<file path="src/rtl/prog_sram_writer.sv">
// Buffers program-loader write strobes in a small FIFO and replays them onto an
// asynchronous SRAM with programmable setup/strobe/hold, tracking count, checksum and overflow.
`timescale 1ns/1ps
module prog_sram_writer #(
  parameter int unsigned DEPTH     = 4,
  parameter int unsigned SETUP     = 1,
  parameter int unsigned WE_CYCLES = 2,
  parameter int unsigned HOLD      = 1
) (
  input  logic        clk,
  input  logic        reset,
  input  logic [20:0] adr,
  input  logic [7:0]  data,
  input  logic        write,
  input  logic        clear,
  output logic [20:0] sram_adr,
  output logic [7:0]  sram_dq_out,
  output logic        sram_dq_oe,
  output logic        sram_ce_n,
  output logic        sram_we_n,
  output logic        sram_oe_n,
  output logic        busy,
  output logic        overflow,
  output logic [20:0] byte_count,
  output logic [7:0]  checksum
);

  localparam int unsigned ADR_W  = 21;
  localparam int unsigned DATA_W = 8;
  localparam int unsigned PTR_W  = (DEPTH > 1) ? $clog2(DEPTH) : 1;
  localparam int unsigned CNT_W  = 16;

  typedef enum logic [1:0] {S_IDLE, S_SETUP, S_STROBE, S_HOLD} state_t;

  state_t             state;
  logic [CNT_W-1:0]   phase_cnt;
  logic [ADR_W-1:0]   fifo_adr  [DEPTH];
  logic [DATA_W-1:0]  fifo_data [DEPTH];
  logic [PTR_W-1:0]   wr_ptr, rd_ptr;
  logic [PTR_W:0]     count;
  logic [PTR_W:0]     count_nxt;
  logic               empty, full, push, pop, drop, seq_done, busy_nxt;

  assign sram_oe_n = 1'b1;

  assign empty     = (count == '0);
  assign full      = (count == (PTR_W+1)'(DEPTH));
  assign pop       = (state == S_IDLE) && !empty;
  assign push      = write && (!full || pop);
  assign drop      = write && full && !pop;
  assign seq_done  = (state == S_HOLD) && (phase_cnt == '0);
  assign count_nxt = count + (PTR_W+1)'(push) - (PTR_W+1)'(pop);
  assign busy_nxt  = (count_nxt != '0) || pop || ((state != S_IDLE) && !seq_done);

  // FIFO storage needs no reset; occupancy is governed by count
  always_ff @(posedge clk) begin
    if (push) begin
      fifo_adr[wr_ptr]  <= adr;
      fifo_data[wr_ptr] <= data;
    end
  end

  always_ff @(posedge clk or posedge reset) begin
    if (reset) begin
      wr_ptr <= '0;
      rd_ptr <= '0;
      count  <= '0;
      busy   <= 1'b0;
    end else begin
      if (push) wr_ptr <= wr_ptr + PTR_W'(1);
      if (pop)  rd_ptr <= rd_ptr + PTR_W'(1);
      count <= count_nxt;
      busy  <= busy_nxt;
    end
  end

  // SRAM write sequencer; every pin is driven from a flop
  always_ff @(posedge clk or posedge reset) begin
    if (reset) begin
      state       <= S_IDLE;
      phase_cnt   <= '0;
      sram_adr    <= '0;
      sram_dq_out <= '0;
      sram_dq_oe  <= 1'b0;
      sram_ce_n   <= 1'b1;
      sram_we_n   <= 1'b1;
    end else begin
      case (state)
        S_IDLE: begin
          if (!empty) begin
            sram_adr    <= fifo_adr[rd_ptr];
            sram_dq_out <= fifo_data[rd_ptr];
            sram_ce_n   <= 1'b0;
            sram_dq_oe  <= 1'b1;
            phase_cnt   <= CNT_W'(SETUP - 1);
            state       <= S_SETUP;
          end
        end
        S_SETUP: begin
          if (phase_cnt == '0) begin
            sram_we_n <= 1'b0;
            phase_cnt <= CNT_W'(WE_CYCLES - 1);
            state     <= S_STROBE;
          end else begin
            phase_cnt <= phase_cnt - CNT_W'(1);
          end
        end
        S_STROBE: begin
          if (phase_cnt == '0) begin
            sram_we_n <= 1'b1;
            phase_cnt <= CNT_W'(HOLD - 1);
            state     <= S_HOLD;
          end else begin
            phase_cnt <= phase_cnt - CNT_W'(1);
          end
        end
        S_HOLD: begin
          if (phase_cnt == '0) begin
            sram_ce_n  <= 1'b1;
            sram_dq_oe <= 1'b0;
            state      <= S_IDLE;
          end else begin
            phase_cnt <= phase_cnt - CNT_W'(1);
          end
        end
      endcase
    end
  end

  // Commit statistics; a commit coinciding with clear lands on the cleared values
  always_ff @(posedge clk or posedge reset) begin
    if (reset) begin
      byte_count <= '0;
      checksum   <= '0;
      overflow   <= 1'b0;
    end else begin
      if (seq_done) begin
        byte_count <= clear ? ADR_W'(1) : byte_count + ADR_W'(1);
        checksum   <= clear ? sram_dq_out : checksum + sram_dq_out;
      end else if (clear) begin
        byte_count <= '0;
        checksum   <= '0;
      end
      if (drop)       overflow <= 1'b1;
      else if (clear) overflow <= 1'b0;
    end
  end

endmodule

</file>
<file path="config.mk">
export PLATFORM = ihp-sg13g2
export DESIGN_NAME = prog_sram_writer
export DESIGN_NICKNAME = d
export VERILOG_FILES = /design/src/rtl/prog_sram_writer.sv
export SDC_FILE = /design/constraint.sdc
export NUM_CORES = 1
export LEC_CHECK = 0
export ABC_AREA = 1
export BUFFER_PORTS_ARGS = -buffer_cell sg13g2_buf_1
export CORE_MARGIN = 20
export CORE_UTILIZATION = 64
export CTS_BUF_LIST = sg13g2_buf_4 sg13g2_buf_8
export DETAILED_ROUTE_END_ITERATION = 10
export HOLD_SLACK_MARGIN = 0.1
export MAX_ROUTING_LAYER = Metal4
export PLACE_DENSITY = 0.95
export SLEW_MARGIN = 10
export SYNTH_ARGS = -nofsm -noshare
export SYNTH_HDL_FRONTEND = slang
export SYNTH_SLANG_ARGS = --single-unit
</file>
<file path="constraint.sdc">
create_clock -name clk -period 3.95 [get_ports clk]
set_input_delay 0.1975 -clock clk [delete_from_list [all_inputs] [get_ports clk]]
set_output_delay 0.1975 -clock clk [all_outputs]
set_load 0.01 [all_outputs]
</file>
After elaboration in Yosys (flattened, before gate mapping)
Memories as Yosys holds them, arrays and structs flattened. A register that Yosys moved wholly into a read port is not among the register bits.
Index checks and enable logic that the tools add are counted.

word-level totals
  register bits after elaboration = 59
  bits in writable memories = 116
  memories kept = 2

memories
  name       depth  width  rd ports  clocked after memory_dff  wr ports  RTL line  source
  fifo_adr   4      21     1         1                         1         37        logic [ADR_W-1:0] fifo_adr [DEPTH];
  fifo_data  4      8      1         1                         1         38        logic [DATA_W-1:0] fifo_data [DEPTH];

operators by class
  $add $sub $neg = 7
  equality and inequality tests = 9
  muxes and demuxes = 27
  bitwise logic cells = 1
  reductions and logical operators = 27

operators with widths
  cell                                                                   count
  16-bit 2-to-1 mux                                                      4
  16-bit one-hot mux with 4 select lines                                 1
  21-bit 2-to-1 mux                                                      3
  8-bit 2-to-1 mux                                                       3
  21-bit by 1-bit adder with 21-bit output (second input constant)       1
  16-bit zero test                                                       1
  16-bit by 1-bit subtractor with 16-bit output (second input constant)  1
  2-bit nonzero test                                                     5
  8-bit adder                                                            1
  1-bit 2-to-1 mux                                                       8
  2-bit 2-to-1 mux                                                       4
  2-bit != test (second input constant)                                  4
  2-bit one-hot mux with 4 select lines                                  1
  1-bit logical AND                                                      6
  1-bit one-hot mux with 2 select lines                                  3
  3-bit AND reduction                                                    2
  2-bit by 1-bit adder with 2-bit output (second input constant)         2
  2-bit == test (second input constant)                                  2
  1-bit zero test                                                        4
  2-bit AND reduction                                                    2
  4-bit AND reduction                                                    1
  3-bit by 1-bit adder with 3-bit output                                 1
  3-bit == test (second input constant)                                  1
  3-bit zero test                                                        1
  other kinds (7)                                                        9

Depth between registers and ports, before layout
Gate-level depths: netlist (run 1).

  depth after elaboration = 10
  depth in mapped cells = 20

Worst setup path after synthesis (run 1)
Ideal clock, no wire load.

  kind = reg-to-reg
  start point = reg byte_count[0]
  end point = reg byte_count[20]
  arrival = 1.517 ns
  setup slack = 2.315 ns
  cell stages (with the launch flop) = 13
  buffers on the path = 0
  cells stage by stage = dfrbpq_1 > nand2_2 > nor3_2 > nand4_1 > nor3_2 > nand4_1 > nor3_2 > nand3_1 > nor3_2 > nand3_1 > nand2_2 > nand2_2 > nor2b_2

between the ends
  word-level cells in the longest chain between the ends = 3

ends and longest elaborated chain
  what                                      RTL line  source
  start, declared                           24        output logic [20:0] byte_count,
  start signal, assigned                    138       byte_count <= clear ? ADR_W'(1) : byte_count + ADR_W'(1);
  21-bit by 1-bit adder with 21-bit output  138
  21-bit 2-to-1 mux                         138
  21-bit 2-to-1 mux                         137       if (seq_done) begin

No other way between the ends.
A chain may end at the register's enable or synchronous reset.

Final worst setup path (run 1)
  start point = reg phase_cnt[0]
  end point = reg byte_count[3]

between the ends
  word-level cells in the longest chain between the ends = 3
  elaborated cells between the ends (all ways) = 4

ends and longest elaborated chain
  what                                                     RTL line  source
  start, declared                                          36        logic [CNT_W-1:0] phase_cnt;
  start signal, assigned                                   95        phase_cnt <= CNT_W'(SETUP - 1);
  start signal, assigned                                   102       phase_cnt <= CNT_W'(WE_CYCLES - 1);
  start signal, assigned                                   105       phase_cnt <= phase_cnt - CNT_W'(1);
  16-bit zero test (*)                                     51        assign seq_done = (state == S_HOLD) && (phase_cnt == '0);
  1-bit logical AND (*)                                    51
  21-bit 2-to-1 mux or 2-bit nonzero test (tied branches)  n/a

Every way passes the cells marked *; elsewhere a longest branch is shown, timed or not.

==> results.md, run 1 <==
* Outcome: completed
* # IOs at 97
* Yosys reg bits at 204
* Final Max Slew Viols at 0
* First-pass GRT wire length at 48,400 µm
* Core area at 25,800 µm²
* Routability-driven placement congestion ratio at 0.641
* Gr usage total at 0.132
* Post-CTS Resized at 0
* Number of global-route vias before repair at 7,604
* Residual DRC at 0
* Clock sink total at 204
* Worst endpoint required time at 4.08 ns
* Synthesis-to-layout area growth at 14.5%
* Post-synthesis cell area at 17,000 µm²
* Yosys top cell by area: dfrbpq_1
* Critical Path Max Stage Delay at 0.24 ns
* Clock transition at the registers of the reported paths at 0.03 ns
* ANT cells at 0
* H-tree depth at 2
* Worst EP arrival at 2.31 ns
* Worst Path Class, Setup: flop to flop
* Max Cap Viol at 0
* Critical path fanouts, max at 8
* Worst-skew pair later-pin latency at 0.27 ns
* CP Cell Sequence: nor3_1, nand2b_1, nor2_1, nand2_1, nor2_1, inv_1, nor2b_1, nand3_1, nor2_1, buf_1, inv_1, nor2_1, buf_1, nand3_1, o21ai_1
* Pleak at 526 nW
* Cells after synthesis at 1,034
* WL final at 30,000 µm
* CTS Buf Count at 31
* Max Root-Sink Buffers at 3
* Tap Cells at 0
* Crit path from: phase_cnt[0]
* Initial DRC count at 443
* Detailed Place HPWL at 22,900 µm
* CTS tree: built
* Startpoint types: flop
* Slowest cell on crit path: nor2_1
* Period Utilization, post-route at 0.553
* Post-CTS setup buffer count at 0
* Most common cell on crit path: nor2_1
* Die height at 203 µm
* Yosys warning count at 1
* Primary FF master, synth: dfrbpq_1
* Routed wire per std cell at 23.0 µm
* Initial core utilization at 0.659
* Pin count of the biggest net entering global routing at 9
* Via count at 7,667
* Worst-Margin Slew at 0.349 ns
* # fillers at 1,025
* Peak supply drop at 6.76 mV
* DRT Pass-1 Iters at 4
* Share of cells above drive strength 1 at 0.0338
* Hold path start: write
* Clock Skews at 0.00722 ns
* Yosys top cell area share at 0.587
* Synth area leaders: dfrbpq_1, o21ai_1, nand2_1
* Final hold violation count at 0
* Grt ovf at 0
* Fin nets at 1,335
* Worst Hold Class: primary input to flop
* Top-count cell post-synth: o21ai_1
* Final Critical Period at 2.19 ns
* Relative slew margins at 0.861
* Fin Setup TNS at 0 ns
* Number of cell rows at 42
* Hold-fix buffers at CTS at 0
* Full die area at 41,200 µm²
* RSZ-0062 raised after global routing: no
* CTS root buf: buf_8
* IO buf count at 95
* Library cells used by synthesis at 27
* Fmax at 0.458 GHz
* Sequential-to-total area share from yosys stat at 0.587
* Pwr Density at 367 nW/µm²
* # setup viols final at 0
* Max-fanout violation count at 0
* Initial antenna violation count at 0
* Total power at 7.15 mW
* Worst reg2reg path startpoint: phase_cnt[0]
* Crit path capture type: flop
* Most frequent cells after synthesis: o21ai_1, dfrbpq_1, nand2_1, inv_1, nor2_1
* Die span in x at 203 µm
* DRT antenna net count at 0
* Mean Syn Cell Area at 16.5 µm²
* Vias per inst at 5.88
[placed cells by master (no fill, tap or decap), types with 7 or more instances in the layout]
cell,instances
a21oi_1,55
buf_1,180
buf_8,33
dfrbpq_1,204
inv_1,117
mux2_1,26
nand2_1,183
nand2b_1,7
nand3_1,22
nor2_1,57
nor3_1,7
o21ai_1,244
tiehi,117
xnor2_1,13
xor2_1,9
[final cells by class]
type,count,area (µm²),share of cell area
multi-input combinational,650,5910,0.303
inverter,118,644,0.0330
tie,117,849,0.0436
sequential,204,9990,0.513
clock buffer,33,778,0.0399
timing repair buffer,180,1310,0.0670
clock inverter,1,10.9,0.000559
[per-stage QoR]
stage                     cell area (µm²)  instances  worst slack (ns)  utilization  hold slack (ns)
after global routing                19500       1303              1.49        0.754            0.163
after detailed placement            18700       1269              1.82        0.724            0.262
after CTS                           19500       1303              1.80        0.754            0.149
final                               19500       1303              1.76        0.754            0.165
after global placement              18700       1269              1.94        0.724            0.258
after floorplan                     17900       1150              2.02            -            0.249
[power breakdown]
group / total [mW] / switching, mW / internal, mW
registers: 4.22 / 0.305 / 3.92
logic: 1.82 / 1.11 / 0.706
clock network: 1.11 / 0.491 / 0.617
total: 7.15 / 1.91 / 5.24
[kinds of logic after synthesis]
group,share of synthesized area
buffers and inverters,0.0654
multiplexers,0.0277
flip-flops,0.587
XOR/XNOR,0.0188
AND/OR/NAND/NOR,0.138
other,0.000426
AO/OA/AOI/OAI,0.162
[routing by layer]
metal	wire length [µm]	global-route usage	vias up	share of wire
Metal4	1200	0.00181	0	0.040
Metal2	16100	0.247	3433	0.54
Metal5	0	-	-	0
Metal1	-	-	3962	-
Metal3	12700	0.143	272	0.42
[final timing paths]
check	cells after the start	endpoint	slack [ns]
setup / recovery	15	byte_count[3]	1.76
hold / removal	3	overflow	0.17
setup reg to reg	15	byte_count[3]	1.76
hold reg to reg	2	phase_cnt[15]	0.27
max in group asynchronous	6	sram_dq_out[1]	2.72
min in group asynchronous	2	byte_count[10]	0.27
[sequential cells by signal (all words and copies together) (netlist names)]
register	count
overflow	1
sram_ce_n	1
rd_ptr	2
sram_we_n	1
fifo_adr	84
fifo_data	32
byte_count	21
sram_adr	21
count	3
sram_dq_oe	1
state	2
phase_cnt	16
wr_ptr	2
checksum	8
busy	1
sram_dq_out	8
[critical path: cells and delay by family (launching register included)]
family | cells | cell delay [ns]
AO/OA/AOI/OAI | 1 | 0.06
buffers and inverters | 4 | 0.55
flip-flops | 1 | 0.20
AND/OR/NAND/NOR | 10 | 1.25
No activity file was read; power rests on OpenSTA's default activity.
==> inputs of run 2 (changes only) <==
--- a/config.mk
+++ b/config.mk
@@ -8,7 +8,7 @@
 export ABC_AREA = 1
 export BUFFER_PORTS_ARGS = -buffer_cell sg13g2_buf_1
 export CORE_MARGIN = 20
-export CORE_UTILIZATION = 64
+export CORE_UTILIZATION = 60
 export CTS_BUF_LIST = sg13g2_buf_4 sg13g2_buf_8
 export DETAILED_ROUTE_END_ITERATION = 10
 export HOLD_SLACK_MARGIN = 0.1
==> constraint.sdc (replaced) <==
create_clock -name clk -period 2.05 [get_ports clk]
set_input_delay 0.1025 -clock clk [delete_from_list [all_inputs] [get_ports clk]]
set_output_delay 0.1025 -clock clk [all_outputs]
set_load 0.01 [all_outputs]
==> results.md, run 2 (same netlist as run 1, synthesis figures left out) <==
* Outcome: completed
* Full die area at 43,400 µm²
* Synthesis-to-layout area growth at 18.2%
* Startpoint types: flop
* DRT antenna net count at 0
* Number of global-route vias before repair at 7,790
* Max Cap Viol at 0
* Biggest regs: fifo_adr: 84 flops, fifo_data: 32 flops
* Final hold violation count at 0
* Peak supply drop at 7.81 mV
* Detailed Place HPWL at 23,400 µm
* H-tree depth at 2
* Share of cells above drive strength 1 at 0.0445
* # fillers at 1,169
* # IOs at 97
* Clock sink total at 204
* Number of cell rows at 43
* Vias per inst at 5.90
* Tap Cells at 0
* Die height at 208 µm
* DRT Pass-1 Iters at 5
* Placed Area at 18,800 µm²
* Gr usage total at 0.134
* Grt ovf at 0
* Initial core utilization at 0.623
* Clock Skews at 0.00723 ns
* ANT cells at 0
* CTS root buf: buf_8
* Dpl ws at 0.0672 ns
* Period Utilization, post-route at 0.935
* Max Root-Sink Buffers at 3
* Residual DRC at 0
* Routability-driven placement congestion ratio at 0.614
* Reg with most FFs: fifo_adr
* Pin count of the biggest net entering global routing at 9
* Max-fanout violation count at 0
* Critical path fanouts, max at 4
* Via count at 7,953
* Fin nets at 1,379
* Die span in x at 208 µm
* Worst-Margin Slew at 0.462 ns
* Core area at 27,300 µm²
* First-pass GRT wire length at 50,500 µm
* # setup viols final at 0
* Worst Path Class, Setup: flop to flop
* Final core utilization at 0.737
* Most common cell after layout, fill and taps aside: o21ai_1
* IO buf count at 95
* Initial DRC count at 439
* RSZ-0062 raised after global routing: yes
* Crit path capture type: flop
* Initial antenna violation count at 0
* Worst-skew pair later-pin latency at 0.27 ns
* Routed wire per std cell at 23.6 µm
* Most frequent cells in the layout: o21ai_1, dfrbpq_1, buf_1
* Fmax at 0.522 GHz
* WL final at 31,800 µm
* Worst endpoint required time at 2.20 ns
* Worst Hold Class: primary input to flop
* Final instance area at 20,100 µm²
* Final Critical Period at 1.92 ns
* Worst EP arrival at 2.07 ns
* Pwr Density at 689 nW/µm²
* Clock transition at the registers of the reported paths at 0.03 ns
* CTS tree: built
* Number of flip-flops in the largest register at 84
* Final Max Slew Viols at 0
* Relative slew margins at 0.816
* Pleak at 577 nW
* CTS Buf Count at 31
* Setup WS post-layout at 0.134 ns
-- run 2: repair_timing --
| action | 4_1_cts | 5_1_grt |
|---|---|---|
| resized for setup | 0 | 4 |
| hold buffers | 26 | 0 |
| setup endpoints to repair | 0 | 28 |
| setup buffers | 0 | 8 |
| hold endpoints to repair | 93 | 0 |
-- run 2: path summary, 6_finish.rpt --
check	startpoint	end	slack, ns	cells after the start
min reg2reg	rd_ptr[1]	rd_ptr[1]	0.28	1
min in group asynchronous	reset	byte_count[14]	0.25	2
max	byte_count[0]	byte_count[20]	0.13	12
max in group asynchronous	reset	sram_adr[6]	1.28	4
min	data[0]	fifo_data[1][0]	0.12	3
max reg2reg	byte_count[0]	byte_count[20]	0.13	12
-- run 2: report_power, final --
| group | internal (mW) | total, mW | switching, mW |
|---|---|---|---|
| Sequential | 7.55 | 8.13 | 0.584 |
| Combinational | 1.44 | 3.59 | 2.15 |
| Clock | 1.19 | 2.15 | 0.963 |
| Total | 10.2 | 13.9 | 3.69 |
-- run 2: area by class of cell --
cell class,instances,area (µm²),share of cell area
tie,117,849,0.0422
multi-input combinational,650,5910,0.294
clock buffer,33,778,0.0387
clock inverter,1,10.9,0.000541
sequential,204,9990,0.497
timing repair buffer,224,1930,0.0959
inverter,118,644,0.0320
-- run 2: metal layers --
layer,global-route usage,routed length (µm)
Metal4,0.000309,1420
Metal3,0.142,13400
Metal2,0.256,16900
Metal5,-,0
-- run 2: metrics by stage --
| step | instances | hold WS (ns) | TNS (ns) | power (mW) |
|---|---|---|---|---|
| finish | 1347 | 0.117 | 0 | 13.9 |
| floorplan | 1150 | 0.225 | 0 | 10.5 |
| CTS | 1339 | 0.107 | 0 | 13.9 |
| global placement | 1279 | 0.266 | 0 | 11.4 |
| global route | 1347 | 0.110 | -0.0478 | 14.6 |
| detailed placement | 1279 | 0.269 | 0 | 11.7 |
-- run 2: worst max-delay path, cell delays in order, from the launching register on --
cell      delay (ns)
dfrbpq_1        0.23
nand2_2         0.10
nor3_2          0.12
nand4_1         0.13
buf_2           0.12
nor3_2          0.09
nand4_1         0.18
nor3_2          0.17
nand3_1         0.16
buf_2           0.12
nor4_2          0.16
nand3_1         0.11
nor2b_2         0.10
==> inputs of run 3 (changes only) <==
--- a/config.mk
+++ b/config.mk
@@ -8,12 +8,12 @@
 export ABC_AREA = 1
 export BUFFER_PORTS_ARGS = -buffer_cell sg13g2_buf_1
 export CORE_MARGIN = 20
-export CORE_UTILIZATION = 60
+export CORE_UTILIZATION = 40
 export CTS_BUF_LIST = sg13g2_buf_4 sg13g2_buf_8
 export DETAILED_ROUTE_END_ITERATION = 10
 export HOLD_SLACK_MARGIN = 0.1
 export MAX_ROUTING_LAYER = Metal4
-export PLACE_DENSITY = 0.95
+export PLACE_DENSITY = 0.7
 export SLEW_MARGIN = 10
 export SYNTH_ARGS = -nofsm -noshare
 export SYNTH_HDL_FRONTEND = slang
==> results.md, run 3 (same netlist as run 1, synthesis figures left out) <==
* Flop pwr share at 0.587
* Routed Metal2 length at 16,000 µm
* RSZ-0062 raised after global routing: no
* IO buf count at 95
* Peak supply drop at 13.5 mV
* CTS tree: built
* Die height at 246 µm
* CTS root buf: buf_8
* Placed Area at 18,900 µm²
* Final std cells w/o fill at 1,354
* Most common cell on crit path: nor3_2
* ANT cells at 0
* Final hold violation count at 0
* Tap Cells at 0
* DRT Pass-1 Iters at 4
* Final Critical Period at 1.88 ns
* Net Sw Frac at 0.262
* Worst Hold Class: primary input to flop
* Pleak at 1410 nW
* Clock transition at the registers of the reported paths at 0.03 ns
* Routed wl Metal3 at 13,800 µm
* Relative slew margins at 0.849
* Initial antenna violation count at 0
* Power Internal at 10.2 mW
* DRT antenna net count at 0
* Residual DRC at 0
* Dpl ws at 0.166 ns
* Worst-skew pair later-pin latency at 0.27 ns
* Metal4 wire length at 296 µm
* Full die area at 60,700 µm²
* Via count at 7,430
* Synthesis-to-layout area growth at 18.7%
* Slowest cell on crit path: nand4_1
* Routability-driven placement congestion ratio at 0.632
* Outcome: completed
* First-pass GRT wire length at 47,900 µm
* # setup viols final at 0
* Number of global-route vias before repair at 7,587
* Clock Skews at 0.0134 ns
* Comb power frac at 0.257
* Setup WS post-layout at 0.166 ns
* Detailed Place HPWL at 23,400 µm
* Final instance area at 20,200 µm²
* CP Cell Sequence: nand2_2, nor3_2, nand4_1, nor3_2, nand4_1, nor3_2, nand3_1, buf_1, nor4_2, nand3_1, nor2b_2
* Power share of the clock group at 0.156
* Reg with most FFs: fifo_adr
* Critical path fanouts, max at 4
* Pwr Density at 684 nW/µm²
* Max Cap Viol at 0
* Worst Path Class, Setup: flop to flop
* Worst EP arrival at 2.04 ns
* Period Utilization, post-route at 0.919
* H-tree depth at 2
* Number of cell rows at 53
* Clock sink total at 204
* DP Cell Count at 1,289
* Pin count of the biggest net entering global routing at 9
* # IOs at 97
* Core area at 41,300 µm²
* Total net switching power at 3.63 mW
* Startpoint types: flop
* WL final at 30,100 µm
* Most common cell after layout, fill and taps aside: o21ai_1
* Fin nets at 1,386
* Vias per inst at 5.49
* Total power at 13.8 mW
* Worst endpoint required time at 2.21 ns
* Worst-Margin Slew at 0.379 ns
* Most frequent cells in the layout: o21ai_1, dfrbpq_1, nand2_1
* Max-fanout violation count at 0
* Grt ovf at 0
* Number of flip-flops in the largest register at 84
* Share of cells above drive strength 1 at 0.0524
* CTS Buf Count at 31
* Routed wire per std cell at 22.2 µm
* Die span in x at 246 µm
* # fillers at 2,413
* Critical Path Max Stage Delay at 0.23 ns
* Fmax at 0.531 GHz
* Initial DRC count at 315
* Biggest regs: fifo_adr: 84 flops, fifo_data: 32 flops
* Final Max Slew Viols at 0
* Initial core utilization at 0.413
* Gr usage total at 0.0895
* Crit path capture type: flop
* Max Root-Sink Buffers at 3
* Fin Setup TNS at 0 ns
## run 3: path summary, 6_finish.rpt
path                            depth (start not counted)       startpoint  slack, ns              end
worst max-delay path                                   11    byte_count[0]       0.17   byte_count[20]
worst min-delay path                                    3          data[3]       0.12  fifo_data[1][3]
worst max register to register                         11    byte_count[0]       0.17   byte_count[20]
worst min register to register                          2  fifo_adr[0][19]       0.29  fifo_adr[0][19]
max in group asynchronous                               4            reset       1.31      sram_adr[9]
min in group asynchronous                               2            reset       0.18    phase_cnt[12]
## run 3: power groups by stage
stage / clock [mW] / sequential, mW / combinational (mW)
final: 2.16 / 8.11 / 3.55
after global routing: 2.33 / 8.24 / 4.05
after CTS: 2.20 / 8.12 / 3.56
after detailed placement: 0 / 8.17 / 3.51
after global placement: 0 / 8.14 / 3.41
after floorplan: 0 / 8.05 / 2.47
## run 3: worst max-delay path, delay by kind of cell (launching register included)
family | cells | cell delay (ns)
buffers and inverters | 1 | 0.12
and+or+nand+nor | 10 | 1.43
DFF | 1 | 0.22
## run 3: metrics by stage
step	hold WS (ns)	util
2_1_floorplan	0.225	-
3_3_place_gp	0.271	0.458
3_5_place_dp	0.281	0.458
4_1_cts	0.110	0.489
5_1_grt	0.120	0.490
6_report	0.122	0.490
## run 3: cell type report
class	instances	area (µm²)	share of cell area
Multi-Input combinational cell	650	5920	0.293
Clock buffer	33	778	0.0385
Sequential cell	204	9990	0.495
Timing Repair Buffer	231	2000	0.0992
Inverter	118	644	0.0319
Clock inverter	1	10.9	0.000539
Tie cell	117	849	0.0420
## run 3: timing repair
item / CTS / global route
gates resized for setup: 0 / 5
setup buffers: 0 / 3
hold buffers: 28 / 0
hold endpoints to repair: 100 / 0
endpoints found under the setup margin: 0 / 20
## run 3: layer usage
metal | vias up | part of all wire | track usage
Metal4 | 0 | 0.0098 | 0
Metal2 | 3290 | 0.53 | 0.156
Metal3 | 81 | 0.46 | 0.107
Metal5 | - | 0 | -
Metal1 | 4059 | - | -
